$ cat src/rtl/uart_rx_byte.sv
// uart_rx_byte: 8N1 UART receiver, LSB first, byte out with valid_flag level.
// Define UART_RX_PARITY_EN to add an even-parity bit between data and stop.
module uart_rx_byte #(
   parameter int CLK_FREQ = 50_000_000,
   parameter int BAUD     = 9600
) (
   input  logic       sys_clk,
   input  logic       rst_n,
   input  logic       rx,
   output logic [7:0] rx_data,
   output logic       valid_flag,
   output logic       frame_err
);

   localparam int BAUD_CNT_MAX = CLK_FREQ / BAUD;
   localparam int CW = $clog2(BAUD_CNT_MAX);
   localparam logic [CW-1:0] SAMPLE_PT = CW'(BAUD_CNT_MAX / 2 - 1);
   localparam logic [CW-1:0] BIT_END   = CW'(BAUD_CNT_MAX - 1);

   typedef enum logic [2:0] {
      S_IDLE,
      S_START,
      S_DATA,
`ifdef UART_RX_PARITY_EN
      S_PAR,
`endif
      S_STOP
   } state_e;

   state_e state_q, state_d;

   logic          rx_s1_q, rx_s2_q, rx_s3_q;
   logic [CW-1:0] baud_cnt_q, baud_cnt_d;
   logic [2:0]    bit_cnt_q, bit_cnt_d;
   logic [7:0]    shift_q, shift_d;
   logic [7:0]    rx_data_q;
   logic          valid_q;
   logic          ferr_q;

   logic start_edge;
   logic sample;
   logic bit_end;
   logic stop_ok;
   logic shift_en;
   logic clr_valid;
   logic accept;
   logic reject;

   assign start_edge = rx_s3_q & ~rx_s2_q;
   assign sample     = (baud_cnt_q == SAMPLE_PT);
   assign bit_end    = (baud_cnt_q == BIT_END);

`ifdef UART_RX_PARITY_EN
   logic par_ld;
   logic par_err_q, par_err_d;

   assign par_err_d = par_ld ? ^{shift_q, rx_s2_q} : par_err_q;
   assign stop_ok   = rx_s2_q & ~par_err_q;

   always_ff @(posedge sys_clk or negedge rst_n) begin
      if (!rst_n) par_err_q <= 1'b0;
      else        par_err_q <= par_err_d;
   end
`else
   assign stop_ok = rx_s2_q;
`endif

   // two-flop synchroniser plus one stage for falling-edge detect
   always_ff @(posedge sys_clk or negedge rst_n) begin
      if (!rst_n) begin
         rx_s1_q <= 1'b1;
         rx_s2_q <= 1'b1;
         rx_s3_q <= 1'b1;
      end else begin
         rx_s1_q <= rx;
         rx_s2_q <= rx_s1_q;
         rx_s3_q <= rx_s2_q;
      end
   end

   always_ff @(posedge sys_clk or negedge rst_n) begin
      if (!rst_n) state_q <= S_IDLE;
      else        state_q <= state_d;
   end

   always_comb begin
      state_d = state_q;
      unique case (state_q)
         S_IDLE:  if (start_edge) state_d = S_START;
         S_START: begin
            if (sample && rx_s2_q) state_d = S_IDLE;
            else if (bit_end)      state_d = S_DATA;
         end
         S_DATA: begin
            if (bit_end && bit_cnt_q == 3'd7) begin
`ifdef UART_RX_PARITY_EN
               state_d = S_PAR;
`else
               state_d = S_STOP;
`endif
            end
         end
`ifdef UART_RX_PARITY_EN
         S_PAR:   if (bit_end) state_d = S_STOP;
`endif
         S_STOP:  if (sample) state_d = S_IDLE;
         default: state_d = S_IDLE;
      endcase
   end

   always_comb begin
      shift_en  = 1'b0;
      clr_valid = 1'b0;
      accept    = 1'b0;
      reject    = 1'b0;
`ifdef UART_RX_PARITY_EN
      par_ld    = 1'b0;
`endif
      unique case (state_q)
         S_START: clr_valid = sample & ~rx_s2_q;
         S_DATA:  shift_en  = sample;
`ifdef UART_RX_PARITY_EN
         S_PAR:   par_ld    = sample;
`endif
         S_STOP: begin
            accept = sample & stop_ok;
            reject = sample & ~stop_ok;
         end
         default: ;
      endcase
   end

   // bit timing restarts on every state change
   always_comb begin
      if (state_d != state_q || state_q == S_IDLE || bit_end)
         baud_cnt_d = '0;
      else
         baud_cnt_d = baud_cnt_q + CW'(1);
   end

   always_comb begin
      bit_cnt_d = bit_cnt_q;
      if (state_q != S_DATA) bit_cnt_d = 3'd0;
      else if (bit_end)      bit_cnt_d = bit_cnt_q + 3'd1;
   end

   assign shift_d = shift_en ? {rx_s2_q, shift_q[7:1]} : shift_q;

   always_ff @(posedge sys_clk or negedge rst_n) begin
      if (!rst_n) begin
         baud_cnt_q <= '0;
         bit_cnt_q  <= 3'd0;
         shift_q    <= 8'd0;
      end else begin
         baud_cnt_q <= baud_cnt_d;
         bit_cnt_q  <= bit_cnt_d;
         shift_q    <= shift_d;
      end
   end

   always_ff @(posedge sys_clk or negedge rst_n) begin
      if (!rst_n) begin
         rx_data_q <= 8'd0;
         valid_q   <= 1'b1;
         ferr_q    <= 1'b0;
      end else begin
         ferr_q <= reject;
         if (accept) begin
            rx_data_q <= shift_q;
            valid_q   <= 1'b1;
         end else if (clr_valid) begin
            valid_q   <= 1'b0;
         end
      end
   end

   assign rx_data    = rx_data_q;
   assign valid_flag = valid_q;
   assign frame_err  = ferr_q;

endmodule

$ cat config.mk
export PLATFORM = ihp-sg13g2
export DESIGN_NAME = uart_rx_byte
export DESIGN_NICKNAME = d
export VERILOG_FILES = /design/src/rtl/uart_rx_byte.sv
export SDC_FILE = /design/constraint.sdc
export NUM_CORES = 1
export LEC_CHECK = 0
export ABC_AREA = 1
export BUFFER_PORTS_ARGS = -buffer_cell sg13g2_buf_2
export CORE_MARGIN = 24
export CORE_UTILIZATION = 59
export CTS_BUF_LIST = sg13g2_buf_2 sg13g2_buf_4 sg13g2_buf_8
export CTS_CLUSTER_DIAMETER = 200
export DETAILED_ROUTE_END_ITERATION = 7
export PLACE_DENSITY_LB_ADDON = 0.3
export SYNTH_ARGS = -nofsm -noshare
export SYNTH_HDL_FRONTEND = slang
export SYNTH_SLANG_ARGS = --single-unit
$ cat constraint.sdc
create_clock -name sys_clk -period 1.3 [get_ports sys_clk]
set_input_delay 0.13 -clock sys_clk [delete_from_list [all_inputs] [get_ports sys_clk]]
set_output_delay 0.13 -clock sys_clk [all_outputs]
set_load 0.01 [all_outputs]
$ cat ihp-sg13g2_excerpts/config.mk
# Some lines of ihp-sg13g2/config.mk
# A value set with ?= is a default, which the design's own settings replace.
export DONT_USE_CELLS += \
sg13g2_lgcp_1 \
sg13g2_sighold \
sg13g2_slgcp_1 \
sg13g2_dfrbp_2
export IO_PLACER_V ?= Metal2
export IO_PLACER_H ?= Metal3
export MIN_ROUTING_LAYER    ?= Metal2
export MAX_ROUTING_LAYER    ?= Metal5
$ cat ihp-sg13g2_excerpts/tech.lef
# Some lines of ihp-sg13g2/lef/sg13g2_tech.lef
LAYER Metal1
  TYPE ROUTING ;
  DIRECTION HORIZONTAL ;
  PITCH 0.42 ;
  WIDTH 0.16 ;
END Metal1
LAYER Metal2
  TYPE ROUTING ;
  DIRECTION VERTICAL ;
  PITCH 0.48 ;
  WIDTH 0.20 ;
END Metal2
LAYER Metal3
  TYPE ROUTING ;
  DIRECTION HORIZONTAL ;
  PITCH 0.42 ;
  WIDTH 0.20 ;
END Metal3
LAYER Metal4
  TYPE ROUTING ;
  DIRECTION VERTICAL ;
  PITCH 0.48 ;
  WIDTH 0.20 ;
END Metal4
LAYER Metal5
  TYPE ROUTING ;
  DIRECTION HORIZONTAL ;
  PITCH 0.42 ;
  WIDTH 0.20 ;
END Metal5
# Some lines of ihp-sg13g2/lef/sg13g2_stdcell.lef
SITE CoreSite
  CLASS CORE ;
  SIZE 0.48 BY 3.78 ;
END CoreSite
$ cat ihp-sg13g2_excerpts/setRC.tcl
# Some lines of ihp-sg13g2/setRC.tcl
# kohm/um and pF/um, for estimates until the routed wires are extracted.
set_layer_rc -layer Metal2 -resistance 2.53519E-03 -capacitance 1.69121E-04
set_layer_rc -layer Metal3 -resistance 1.54329E-03 -capacitance 1.82832E-04
set_layer_rc -layer Metal4 -resistance 6.31424E-04 -capacitance 1.66454E-04
set_layer_rc -layer Metal5 -resistance 6.84051E-04 -capacitance 8.57431E-05
set_wire_rc -signal -resistance 2.07259E-03 -capacitance 1.73072E-04
set_wire_rc -clock -resistance 2.48603E-03 -capacitance 1.44812E-04
$ cat ihp-sg13g2_excerpts/cells.lib
/* Parts of the Liberty data used for synthesis and timing (excerpt, values as in the source). It
   holds, for a selection of cell families, the type with the most instances after synthesis (run
   1). Some cells of the worst setup path after synthesis (run 1) are included. Some of that path's
   arcs have their delay table, with only the index points near the path's slews and loads. Other
   cells, attributes and tables are omitted. */
/* ihp-sg13g2/lib/sg13g2_stdcell_typ_1p20V_25C.lib */
library (sg13g2_stdcell_typ_1p20V_25C) {
  delay_model : table_lookup;
  capacitive_load_unit (1,pf);
  leakage_power_unit : "1pW";
  time_unit : "1ns";
  voltage_unit : "1V";
  nom_temperature : 25;
  nom_voltage : 1.2;
  operating_conditions (sg13g2_stdcell_typ_1p20V_25C) {
    process : 1;
    temperature : 25;
    voltage : 1.2;
  }
  lu_table_template (TIMING_DELAY_7x7ds1) {
    variable_1 : input_net_transition;
    variable_2 : total_output_net_capacitance;
  }
  cell (sg13g2_dfrbpq_1) {
    area : 48.9888;
    cell_leakage_power : 510.516;
    pin (Q) {
      direction : "output";
      function : "IQ";
      timing () {
        related_pin : "CLK";
        timing_sense : non_unate;
        timing_type : rising_edge;
        cell_rise (TIMING_DELAY_7x7ds1) {
          index_1 ("0.0186, 0.0966");
          index_2 ("0.001, 0.0234");
          values ( \
            "0.156312, 0.221556", \
            "0.193883, 0.259702" \
          );
        }
      }
    }
    pin (CLK) {
      direction : "input";
      capacitance : 0.00276968;
    }
    pin (D) {
      direction : "input";
      capacitance : 0.00141962;
    }
    pin (RESET_B) {
      direction : "input";
      capacitance : 0.00508666;
    }
    ff (IQ,IQN) {
      clear : "RESET_B'";
      clocked_on : "CLK";
      next_state : "D";
    }
  }
  cell (sg13g2_inv_1) {
    area : 5.4432;
    cell_leakage_power : 63.0032;
    pin (Y) {
      direction : "output";
      function : "!(A)";
    }
    pin (A) {
      direction : "input";
      capacitance : 0.00286745;
    }
  }
  cell (sg13g2_nand2b_2) {
    area : 14.5152;
    pin (Y) {
      direction : "output";
      function : "!(!A_N*B)";
      timing () {
        related_pin : "B";
        timing_sense : negative_unate;
        timing_type : combinational;
        cell_rise (TIMING_DELAY_7x7ds1) {
          index_1 ("0.0966, 0.174");
          index_2 ("0.001, 0.0468");
          values ( \
            "0.0386663, 0.129232", \
            "0.0476274, 0.162803" \
          );
        }
      }
    }
    pin (A_N) {
      direction : "input";
      capacitance : 0.00219968;
    }
    pin (B) {
      direction : "input";
      capacitance : 0.00561566;
    }
  }
  cell (sg13g2_nand3_1) {
    area : 9.072;
    pin (Y) {
      direction : "output";
      function : "!(A*B*C)";
      timing () {
        related_pin : "A";
        timing_sense : negative_unate;
        timing_type : combinational;
        cell_fall (TIMING_DELAY_7x7ds1) {
          index_1 ("0.0966, 0.174");
          index_2 ("0.001, 0.0234");
          values ( \
            "0.0694206, 0.217081", \
            "0.0856332, 0.252329" \
          );
        }
      }
      timing () {
        related_pin : "C";
        timing_sense : negative_unate;
        timing_type : combinational;
        cell_fall (TIMING_DELAY_7x7ds1) {
          index_1 ("0.0186, 0.0966");
          index_2 ("0.001, 0.0234");
          values ( \
            "0.0571511, 0.192513", \
            "0.0828929, 0.223763" \
          );
        }
      }
    }
    pin (A) {
      direction : "input";
      capacitance : 0.00287977;
    }
    pin (B) {
      direction : "input";
      capacitance : 0.00300949;
    }
    pin (C) {
      direction : "input";
      capacitance : 0.00297917;
    }
  }
  cell (sg13g2_nand4_1) {
    area : 10.8864;
    pin (Y) {
      direction : "output";
      function : "!(A*B*C*D)";
      timing () {
        related_pin : "A";
        timing_sense : negative_unate;
        timing_type : combinational;
        cell_fall (TIMING_DELAY_7x7ds1) {
          index_1 ("0.0186, 0.0966, 0.174, 0.3294");
          index_2 ("0.001, 0.0234");
          values ( \
            "0.0571422, 0.23621", \
            "0.0832838, 0.269501", \
            "0.101703, 0.302745", \
            "0.128065, 0.362824" \
          );
        }
      }
    }
    pin (A) {
      direction : "input";
      capacitance : 0.00287103;
    }
    pin (B) {
      direction : "input";
      capacitance : 0.00301034;
    }
    pin (C) {
      direction : "input";
      capacitance : 0.00302907;
    }
    pin (D) {
      direction : "input";
      capacitance : 0.00299934;
    }
  }
  cell (sg13g2_nor2_1) {
    area : 7.2576;
    cell_leakage_power : 82.9235;
    pin (Y) {
      direction : "output";
      function : "!(A+B)";
    }
    pin (A) {
      direction : "input";
      capacitance : 0.00304068;
    }
    pin (B) {
      direction : "input";
      capacitance : 0.00291906;
    }
  }
  cell (sg13g2_nor3_2) {
    area : 16.3296;
    pin (Y) {
      direction : "output";
      function : "!(A+B+C)";
      timing () {
        related_pin : "C";
        timing_sense : negative_unate;
        timing_type : combinational;
        cell_rise (TIMING_DELAY_7x7ds1) {
          index_1 ("0.0966, 0.174, 0.3294");
          index_2 ("0.001, 0.0468");
          values ( \
            "0.0695274, 0.282839", \
            "0.0837911, 0.313448", \
            "0.103388, 0.372808" \
          );
        }
      }
    }
    pin (A) {
      direction : "input";
      capacitance : 0.00575969;
    }
    pin (B) {
      direction : "input";
      capacitance : 0.0057518;
    }
    pin (C) {
      direction : "input";
      capacitance : 0.00557185;
    }
  }
}
# Word level (Yosys, flattened, before mapping)

Index checks and enable logic that the tools add are counted.
Widths: inputs -> output; s select.

Logic and storage cells: 46
Output and inout port bits: 10
Bits in registers: 40
Bits of input ports: 3

Add/sub/neg operators: 2
Multiplexer cells: 15
Bitwise logic cells: 4
Equality and inequality tests: 8
Reduce and logical (&&, ||, !) cells: 7

Operator list:

| cell                  | number |
|---|---|
| $mux 3                | 7 |
| $add 13x1->13 const B | 1 |
| $eq 13x12->1 const B  | 1 |
| $eq 13x13->1 const B  | 1 |
| $mux 13               | 1 |
| $pmux 3 s4            | 1 |
| $eq 3x2->1 const B    | 2 |
| $mux 1                | 6 |
| $reduce_bool 2->1     | 2 |
| $add 3x1->3 const B   | 1 |
| $and 1x1->1           | 3 |
| $eq 3x1->1 const B    | 1 |
| $eq 3x3->1 const B    | 1 |
| $logic_not 3->1       | 1 |
| $ne 3x2->1 const B    | 1 |
| $ne 3x3->1            | 1 |
| $logic_and 1x1->1     | 2 |
| $logic_or 1x1->1      | 2 |
| $not 1->1             | 1 |

# Logic depth before layout (Yosys ltp)

Gate-level depths: netlist (run 1).

Depth after elaboration: 8
Mapped depth: 11
Depth with buffers taken out: 11

# Least setup slack after synthesis (run 1)

OpenSTA, ideal clock, no wires.

Kind: register -> register
From: register baud_cnt_q[0]
To: register baud_cnt_q[12]
Data required time: 1.181 ns
Library setup time: 0.119 ns
Stages on the path, launching flop included: 8
Setup slack: 0.155 ns
Clock period less this slack: 1.145 ns
Data arrival time: 1.026 ns
Cells stage by stage: dfrbpq_1 nand3_1 nor3_2 nand4_1 nor3_2 nand3_1 nand2b_2 nor2b_2

Cells in the longest elaborated chain, start to end: 8
Elaborated cells between the ends (all ways): 14

Ends and longest elaborated chain:

| what                                         | line   | RTL |
|---|---|---|
| from (decl)                                  | 33     | `logic [CW-1:0] baud_cnt_q, baud_cnt_d;` |
| from (signal assigned)                       | 155    | `baud_cnt_q <= baud_cnt_d;` |
| $eq 13x13->1 or $eq 13x12->1 (tied branches) | 51, 50 |  |
| $mux 3, or another cell as far along         | 92     | `else if (bit_end) state_d = S_DATA;` |
| $mux 3, on equally long branches             | 91, 95 |  |
| $pmux 3 s4                                   | 88     | `unique case (state_q)` |
| $ne 3x3->1                                   | 135    | `if (state_d != state_q \|\| state_q == S_IDLE \|\| bit_end)` |
| $logic_or 1x1->1 (2 in a row)                | 135    |  |
| $mux 13 *                                    | 135    |  |
| net baud_cnt_d[12]                           | 33     |  |

Mark *: on every way through the listed nets, which the timed path passes. The rest lies on a longest branch.
A chain may end at the register's enable or synchronous reset.

# Worst setup path in the final report (run 1)

From: register baud_cnt_q[0]
To: register baud_cnt_q[10]

Same word-level chain as after synthesis.

# Use of the excerpt's cells after synthesis (run 1)

Cells by type:

| cell type        | number | area of all instances (um^2) |
|---|---|---|
| dfrbpq_1         | 39     | 1910.6 |
| nor2_1           | 33     | 239.5 |
| inv_1            | 25     | 136.1 |
| nand3_1          | 8      | 72.6 |
| nand4_1          | 4      | 43.5 |
| nor3_2           | 2      | 32.7 |
| nand2b_2         | 1      | 14.5 |
| other types (14) | 69     | 618.7 |
| total            | 181    | 3068.2 |

# Cell delays on the worst setup path before layout (run 1)

OpenSTA, ideal clock, no wires.

Kind: register -> register
Clock arrival at the launching flip-flop: 0.0000 ns

Arc by arc:

| cell type | arc      | edges        | slew at the input (ns) | fanout | output load (pF) | arc delay (ns) |
|---|---|---|---|---|---|---|
| dfrbpq_1  | CLK to Q | rise to rise | 0.0000                 | 4      | 0.0122           | 0.1799 |
| nand3_1   | C to Y   | rise to fall | 0.0602                 | 3      | 0.0113           | 0.1346 |
| nor3_2    | C to Y   | fall to rise | 0.1198                 | 4      | 0.0118           | 0.1252 |
| nand4_1   | A to Y   | rise to fall | 0.1223                 | 3      | 0.0111           | 0.1753 |
| nor3_2    | C to Y   | fall to rise | 0.1660                 | 5      | 0.0143           | 0.1486 |
| nand3_1   | A to Y   | rise to fall | 0.1430                 | 2      | 0.0084           | 0.1316 |
| nand2b_2  | B to Y   | fall to rise | 0.1105                 | 1      | 0.0027           | 0.0438 |
| nor2b_2   | B_N to Y | rise to rise | 0.0339                 | 1      | 0.0014           | 0.0872 |

Data arrival time: 1.0262 ns
Data required time: 1.1810 ns
Setup slack: 0.1548 ns

==> results of run 1 <==
==> stage by stage <==
step,utilization,instances,area [sq um]
global placement,0.6667,205,3266
CTS,0.7037,221,3447
floorplan,-,181,3068
finish,0.7304,228,3578
detailed placement,0.6667,205,3266
global route,0.7304,228,3578
==> what timing repair did <==
| action | in CTS | in global routing |
|---|---|---|
| setup buffers | 6 | 7 |
| hold buffers | 0 | 1 |
| setup endpoints to repair | 8 | 29 |
| pin swaps | 3 | 7 |
| endpoints found under the hold margin | 0 | 1 |
| gates cloned | 0 | 0 |
| gates resized for setup | 1 | 19 |
==> power breakdown <==
group / total, W / switching (W) / internal, W
combinational: 0.000149 / 0.0000868 / 0.0000618
clock: 0.000512 / 0.000256 / 0.000256
sequential: 0.00174 / 0.0000366 / 0.00170
total: 0.00240 / 0.000379 / 0.00202
==> cell type report <==
cell class / count / area [sq um] / share of cell area
flip-flops and latches: 39 / 1921 / 0.5370
multi-input cells: 114 / 1041 / 0.2911
repair buffers: 40 / 339.3 / 0.09483
inverters: 25 / 139.7 / 0.03905
clock buffers: 9 / 130.6 / 0.03651
clock inverters: 1 / 5.443 / 0.001521
==> critical path: stages, from the launching register on <==
cell	delay, ns
dfrbpq_2	0.21
nand3_1	0.14
buf_1	0.12
nor2_1	0.07
nand2b_1	0.12
nand3_1	0.09
nand2_2	0.07
o21ai_1	0.14
buf_4	0.16
nor3_1	0.05
==> layout by cell type, fill, tap and decap left out <==
cell / instances
nand3_1: 8
nor4_1: 1
dfrbpq_2: 6
nor3_1: 8
o21ai_1: 10
buf_2: 18
nor3_2: 7
nor2_2: 3
mux2_1: 1
and2_1: 1
dfrbpq_1: 33
a21o_1: 1
nand2_1: 16
inv_2: 2
a21oi_1: 12
dlygate4sd3_1: 1
nor2b_1: 4
buf_4: 10
nand4_1: 4
nand2_2: 3
nand2b_1: 2
buf_1: 20
inv_1: 24
nor2b_2: 1
nor2_1: 31
nand2b_2: 1
==> sequential cells by signal, indices dropped and copies added (netlist names) <==
signal,cells
baud_cnt_q,13
rx_data,8
shift_q,8
bit_cnt_q,3
state_q,2
frame_err,1
rx_s1_q,1
rx_s2_q,1
rx_s3_q,1
valid_flag,1
==> cell families after synthesis <==
kind of cell	after synthesis	share of synthesized area
buffers and inverters	28	0.05322
flip-flops	39	0.6227
AO/OA/AOI/OAI	23	0.06919
multiplexers	1	0.005914
AND/OR/NAND/NOR	90	0.2490
==> worst paths after layout <==
check                           cells past startpoint     startpoint  slack [ns]        endpoint
max in group asynchronous                           3          rst_n        0.77   baud_cnt_q[7]
min in group sys_clk                                0        rx_s1_q        0.20         rx_s2_q
worst min register to register                      0        rx_s1_q        0.20         rx_s2_q
worst min-delay path                                1          rst_n        0.16      shift_q[4]
worst max register to register                      9  baud_cnt_q[0]        0.02  baud_cnt_q[10]
worst max-delay path                                9  baud_cnt_q[0]        0.02  baud_cnt_q[10]
==> metal layers <==
layer	wire [um]	vias to the layer above	global-route usage
Metal1	-	711	-
Metal2	2808	613	0.1337
Metal3	2091	17	0.07419
Metal4	87	0	0
Metal5	0	-	0
==> impl_metrics.ini, run 1 <==
[clocking]
clock-sinks = 39
max-clock-path-buffers = 2
cts-root-buf = buf_4
cts_tree = built
cts_buffers = 9
insertion_delay_ns = 0.22
ctsHtreeMaxLevel = 3
clk_pin_slew_worst_paths_ns = 0.04

[logic_synthesis]
synth.top_cell.area_share = 0.6227
syn_area_sq_um = 3068
yosysMostFrequentCell = dfrbpq_1
ys_warn_count = 1
ys_ff_latch = 39
synthCells = 181
yosys-top-cells-count = 39 x dfrbpq_1, 33 x nor2_1, 25 x inv_1
synth_top_area_cell = dfrbpq_1
synthTopCellsByArea = dfrbpq_1 62%, nor2_1 7.8%, inv_1 4.4%
syn_nets = 184
avgSynthCellArea_sq_um = 16.95
synth_flop_cell = dfrbpq_1
ys_types = 21
yosysSeqAreaShare = 0.6227

[global_route]
grt_pass1_wl_um = 7956
grt_max_degree = 9
antenna_found_initial = 0
grt_overflow_total = 0
grt_pass1_vias = 1347
grt.total_usage = 0.05025

[sta]
holdWs_ns = 0.1573
setup_ws_ns = 0.01777
rsz0062_at_grt = true
finalSetupViolCount = 0
post-route-period-util = 0.9863
setup-tns-final_ns = 0
fanout_violations = 0
clock_skew_ns = 0.006056
maxSlewHeadroom = 0.9255
period_minus_slack_ns = 1.282
report.final.hold_viol_count = 0
slew_violations = 0
worstMarginPinSlew_ns = 0.1869
clock.fmax_mhz = 779.9

[floorplanning]
rows = 18
core_area_sq_um = 4899
die-area_sq_um = 14430
taps = 0
start_util = 0.6263
die_h_um = 120.1
ioPinCount = 13
die_x_um = 120.1

[critical_path]
critPathRequiredTime_ns = 1.40
cp.arrival_ns = 1.38
critical_path.max_fanout = 7
critical_path_class = register to register
worstSetupEndpointType = register
cp-start-kind = register

[route]
postRouteWirelength_um = 4988
drt-pass1-iter-count = 4
antenna_left = 0
wl_per_cell_um = 21.88
drc = 0
num_vias = 1341
drtIter0Drc = 86
vias_per_cell = 5.882

[final_layout]
fin_nets = 232
drive_gt1_frac = 0.2237
syn2layout_area_growth_pct = 16.62
diodes = 0
fillCellCount = 211

[power_and_ir_drop]
p_per_area_nw_per_um2 = 671.2
irDropWorstVdd_v = 0.007859
total_power_w = 0.002401
leakage_nw = 102.3

[placement]
gp_congestion = 0.5044
dpl.hpwl_um = 3558
io_buffers = 12
dp_slack_ns = -0.02757

[min_path]
min_path_type = input port to async pin

[status]
outcome = complete, no violations

[flow_run]
max-cap-violations = 0
No activity file was read; power rests on OpenSTA's default activity.
==> run 2, diff against run 1 <==
--- a/config.mk
+++ b/config.mk
@@ -8,11 +8,12 @@
 export ABC_AREA = 1
 export BUFFER_PORTS_ARGS = -buffer_cell sg13g2_buf_2
 export CORE_MARGIN = 24
-export CORE_UTILIZATION = 59
+export CORE_UTILIZATION = 30
 export CTS_BUF_LIST = sg13g2_buf_2 sg13g2_buf_4 sg13g2_buf_8
 export CTS_CLUSTER_DIAMETER = 200
 export DETAILED_ROUTE_END_ITERATION = 7
 export PLACE_DENSITY_LB_ADDON = 0.3
+export SETUP_SLACK_MARGIN = 0.02
 export SYNTH_ARGS = -nofsm -noshare
 export SYNTH_HDL_FRONTEND = slang
 export SYNTH_SLANG_ARGS = --single-unit
==> run 2 against run 1 <==
Compared with the run above: first-iteration DRC count decreased by 37%; fmax rose by 5.2%; critical path depth is 1 lower; non-clock buffer count grew 2; total power is 0.52% higher; cell count up 0.88%; sequential share of layout area is 0.54 points lower; count of clock-buffer cells in the layout did not move; clock power up 0.8%; register-to-register slack better by 0.06 ns; die area grew 54%; critical path type unchanged.
==> impl_metrics.ini, run 2 (same netlist as run 1, synthesis figures left out) <==
[sta]
maxSlewHeadroom = 0.9014
clock.fmax_mhz = 820.1
post-route-period-util = 0.9380
clock_skew_ns = 0.003514
fanout_violations = 0
rsz0062_at_grt = true
finalSetupViolCount = 0
slew_violations = 0
worstMarginPinSlew_ns = 0.2472
period_minus_slack_ns = 1.219
setup_ws_ns = 0.08066
report.final.hold_viol_count = 0

[clocking]
insertion_delay_ns = 0.22
clk_pin_slew_worst_paths_ns = 0.04
clock-sinks = 39
cts_buffers = 9
cts_tree = built
cts-root-buf = buf_4
ctsHtreeMaxLevel = 3
max-clock-path-buffers = 2

[route]
num_vias = 1287
drt-pass1-iter-count = 4
postRouteWirelength_um = 4555
wl_per_cell_um = 19.80
drc = 0
antenna_left = 0
drtIter0Drc = 54
vias_per_cell = 5.596

[critical_path]
cp-start-kind = register
cp.arrival_ns = 1.33
critical_path.max_fanout = 4
critPathRequiredTime_ns = 1.41
critical_path_class = register to register
worstSetupEndpointType = register

[floorplanning]
core_area_sq_um = 9907
die_x_um = 149.1
start_util = 0.3097
ioPinCount = 13
rows = 26
die-area_sq_um = 22240
taps = 0
die_h_um = 149.1

[global_route]
grt_pass1_vias = 1317
grt_max_degree = 9
gr-usage-metal3 = 0.04814
grt_use_metal4 = 0
grt.total_usage = 0.03065
grtUsagemetal2 = 0.07773
grt_pass1_wl_um = 7473
grt_busiest_layer = Metal2
grt_overflow_total = 0
antenna_found_initial = 0

[power_and_ir_drop]
p_per_area_nw_per_um2 = 667.2
irDropWorstVdd_v = 0.006062
leakage_nw = 404.7

[placement]
postPlaceCellArea_sq_um = 3264
dpl.hpwl_um = 3217
gp_congestion = 0.4884
io_buffers = 12
dp_slack_ns = 0.03977

[final_layout]
fin_nets = 234
drive_gt1_frac = 0.2391
syn2layout_area_growth_pct = 17.92
design_area_sq_um = 3618
layout_common_cells = 32 x dfrbpq_1, 31 x nor2_1, 24 x buf_1
largest_reg_flops = 13
fin_util = 0.3652
layout_commonest_cell = dfrbpq_1
fillCellCount = 650
diodes = 0
top_register = baud_cnt_q

[flow_run]
max-cap-violations = 0

[min_path]
min_path_type = input port to async pin

[status]
outcome = complete, no violations
[run 2: timing repair]
action | in CTS | in global routing
hold endpoints to repair | 0 | 1
cloned | 0 | 0
setup buffers | 6 | 10
pin swaps | 2 | 10
endpoints found under the setup margin | 1 | 29
resized for setup | 2 | 24
hold buffers | 0 | 1
[run 2: worst max-delay path: stages, from the launching register on]
cell	delay (ns)
dfrbpq_2	0.20
nand3_1	0.14
nor3_2	0.13
nand4_1	0.18
nor3_2	0.17
buf_2	0.12
nand4_1	0.08
nand2_1	0.06
nor2b_2	0.03
[run 2: cell type report]
| cell class | instances | area, sq um | area share |
|---|---|---|---|
| clock buffers | 9 | 130.6 | 0.03611 |
| repair buffers | 42 | 350.2 | 0.09679 |
| clock inverters | 1 | 5.443 | 0.001505 |
| multi-input cells | 114 | 1063 | 0.2939 |
| inverters | 25 | 145.2 | 0.04012 |
| flip-flops and latches | 39 | 1923 | 0.5316 |
[run 2: power by group]
group          internal, W  switching [W]
combinational    0.0000668      0.0000943
sequential         0.00170      0.0000319
clock             0.000256       0.000260
total              0.00203       0.000386
[run 2: worst paths after layout]
check | from | end | slack, ns | cells after the start
setup reg to reg | baud_cnt_q[0] | baud_cnt_q[12] | 0.08 | 8
max in group asynchronous | rst_n | baud_cnt_q[6] | 0.84 | 2
min in group sys_clk | rx_s1_q | rx_s2_q | 0.19 | 0
setup / recovery | baud_cnt_q[0] | baud_cnt_q[12] | 0.08 | 8
hold reg to reg | rx_s1_q | rx_s2_q | 0.19 | 0
hold / removal | rst_n | state_q[1] | 0.14 | 1
[run 2: through the flow]
stage	instances	hold slack, ns	power (W)	TNS [ns]
global route	230	0.1334	0.002499	-0.09093
CTS	221	0.003615	0.002381	0
finish	230	0.1429	0.002414	0
floorplan	181	0.1808	0.001819	0
global placement	205	0.1843	0.001864	0
detailed placement	205	0.1842	0.001867	0
[run 2: per-layer routing]
metal	wire [um]	share of wire	vias to the layer above
Metal4	37	0.0081	2
Metal1	-	-	719
Metal2	2527	0.55	556
Metal5	3	0.00066	-
Metal3	1987	0.44	10
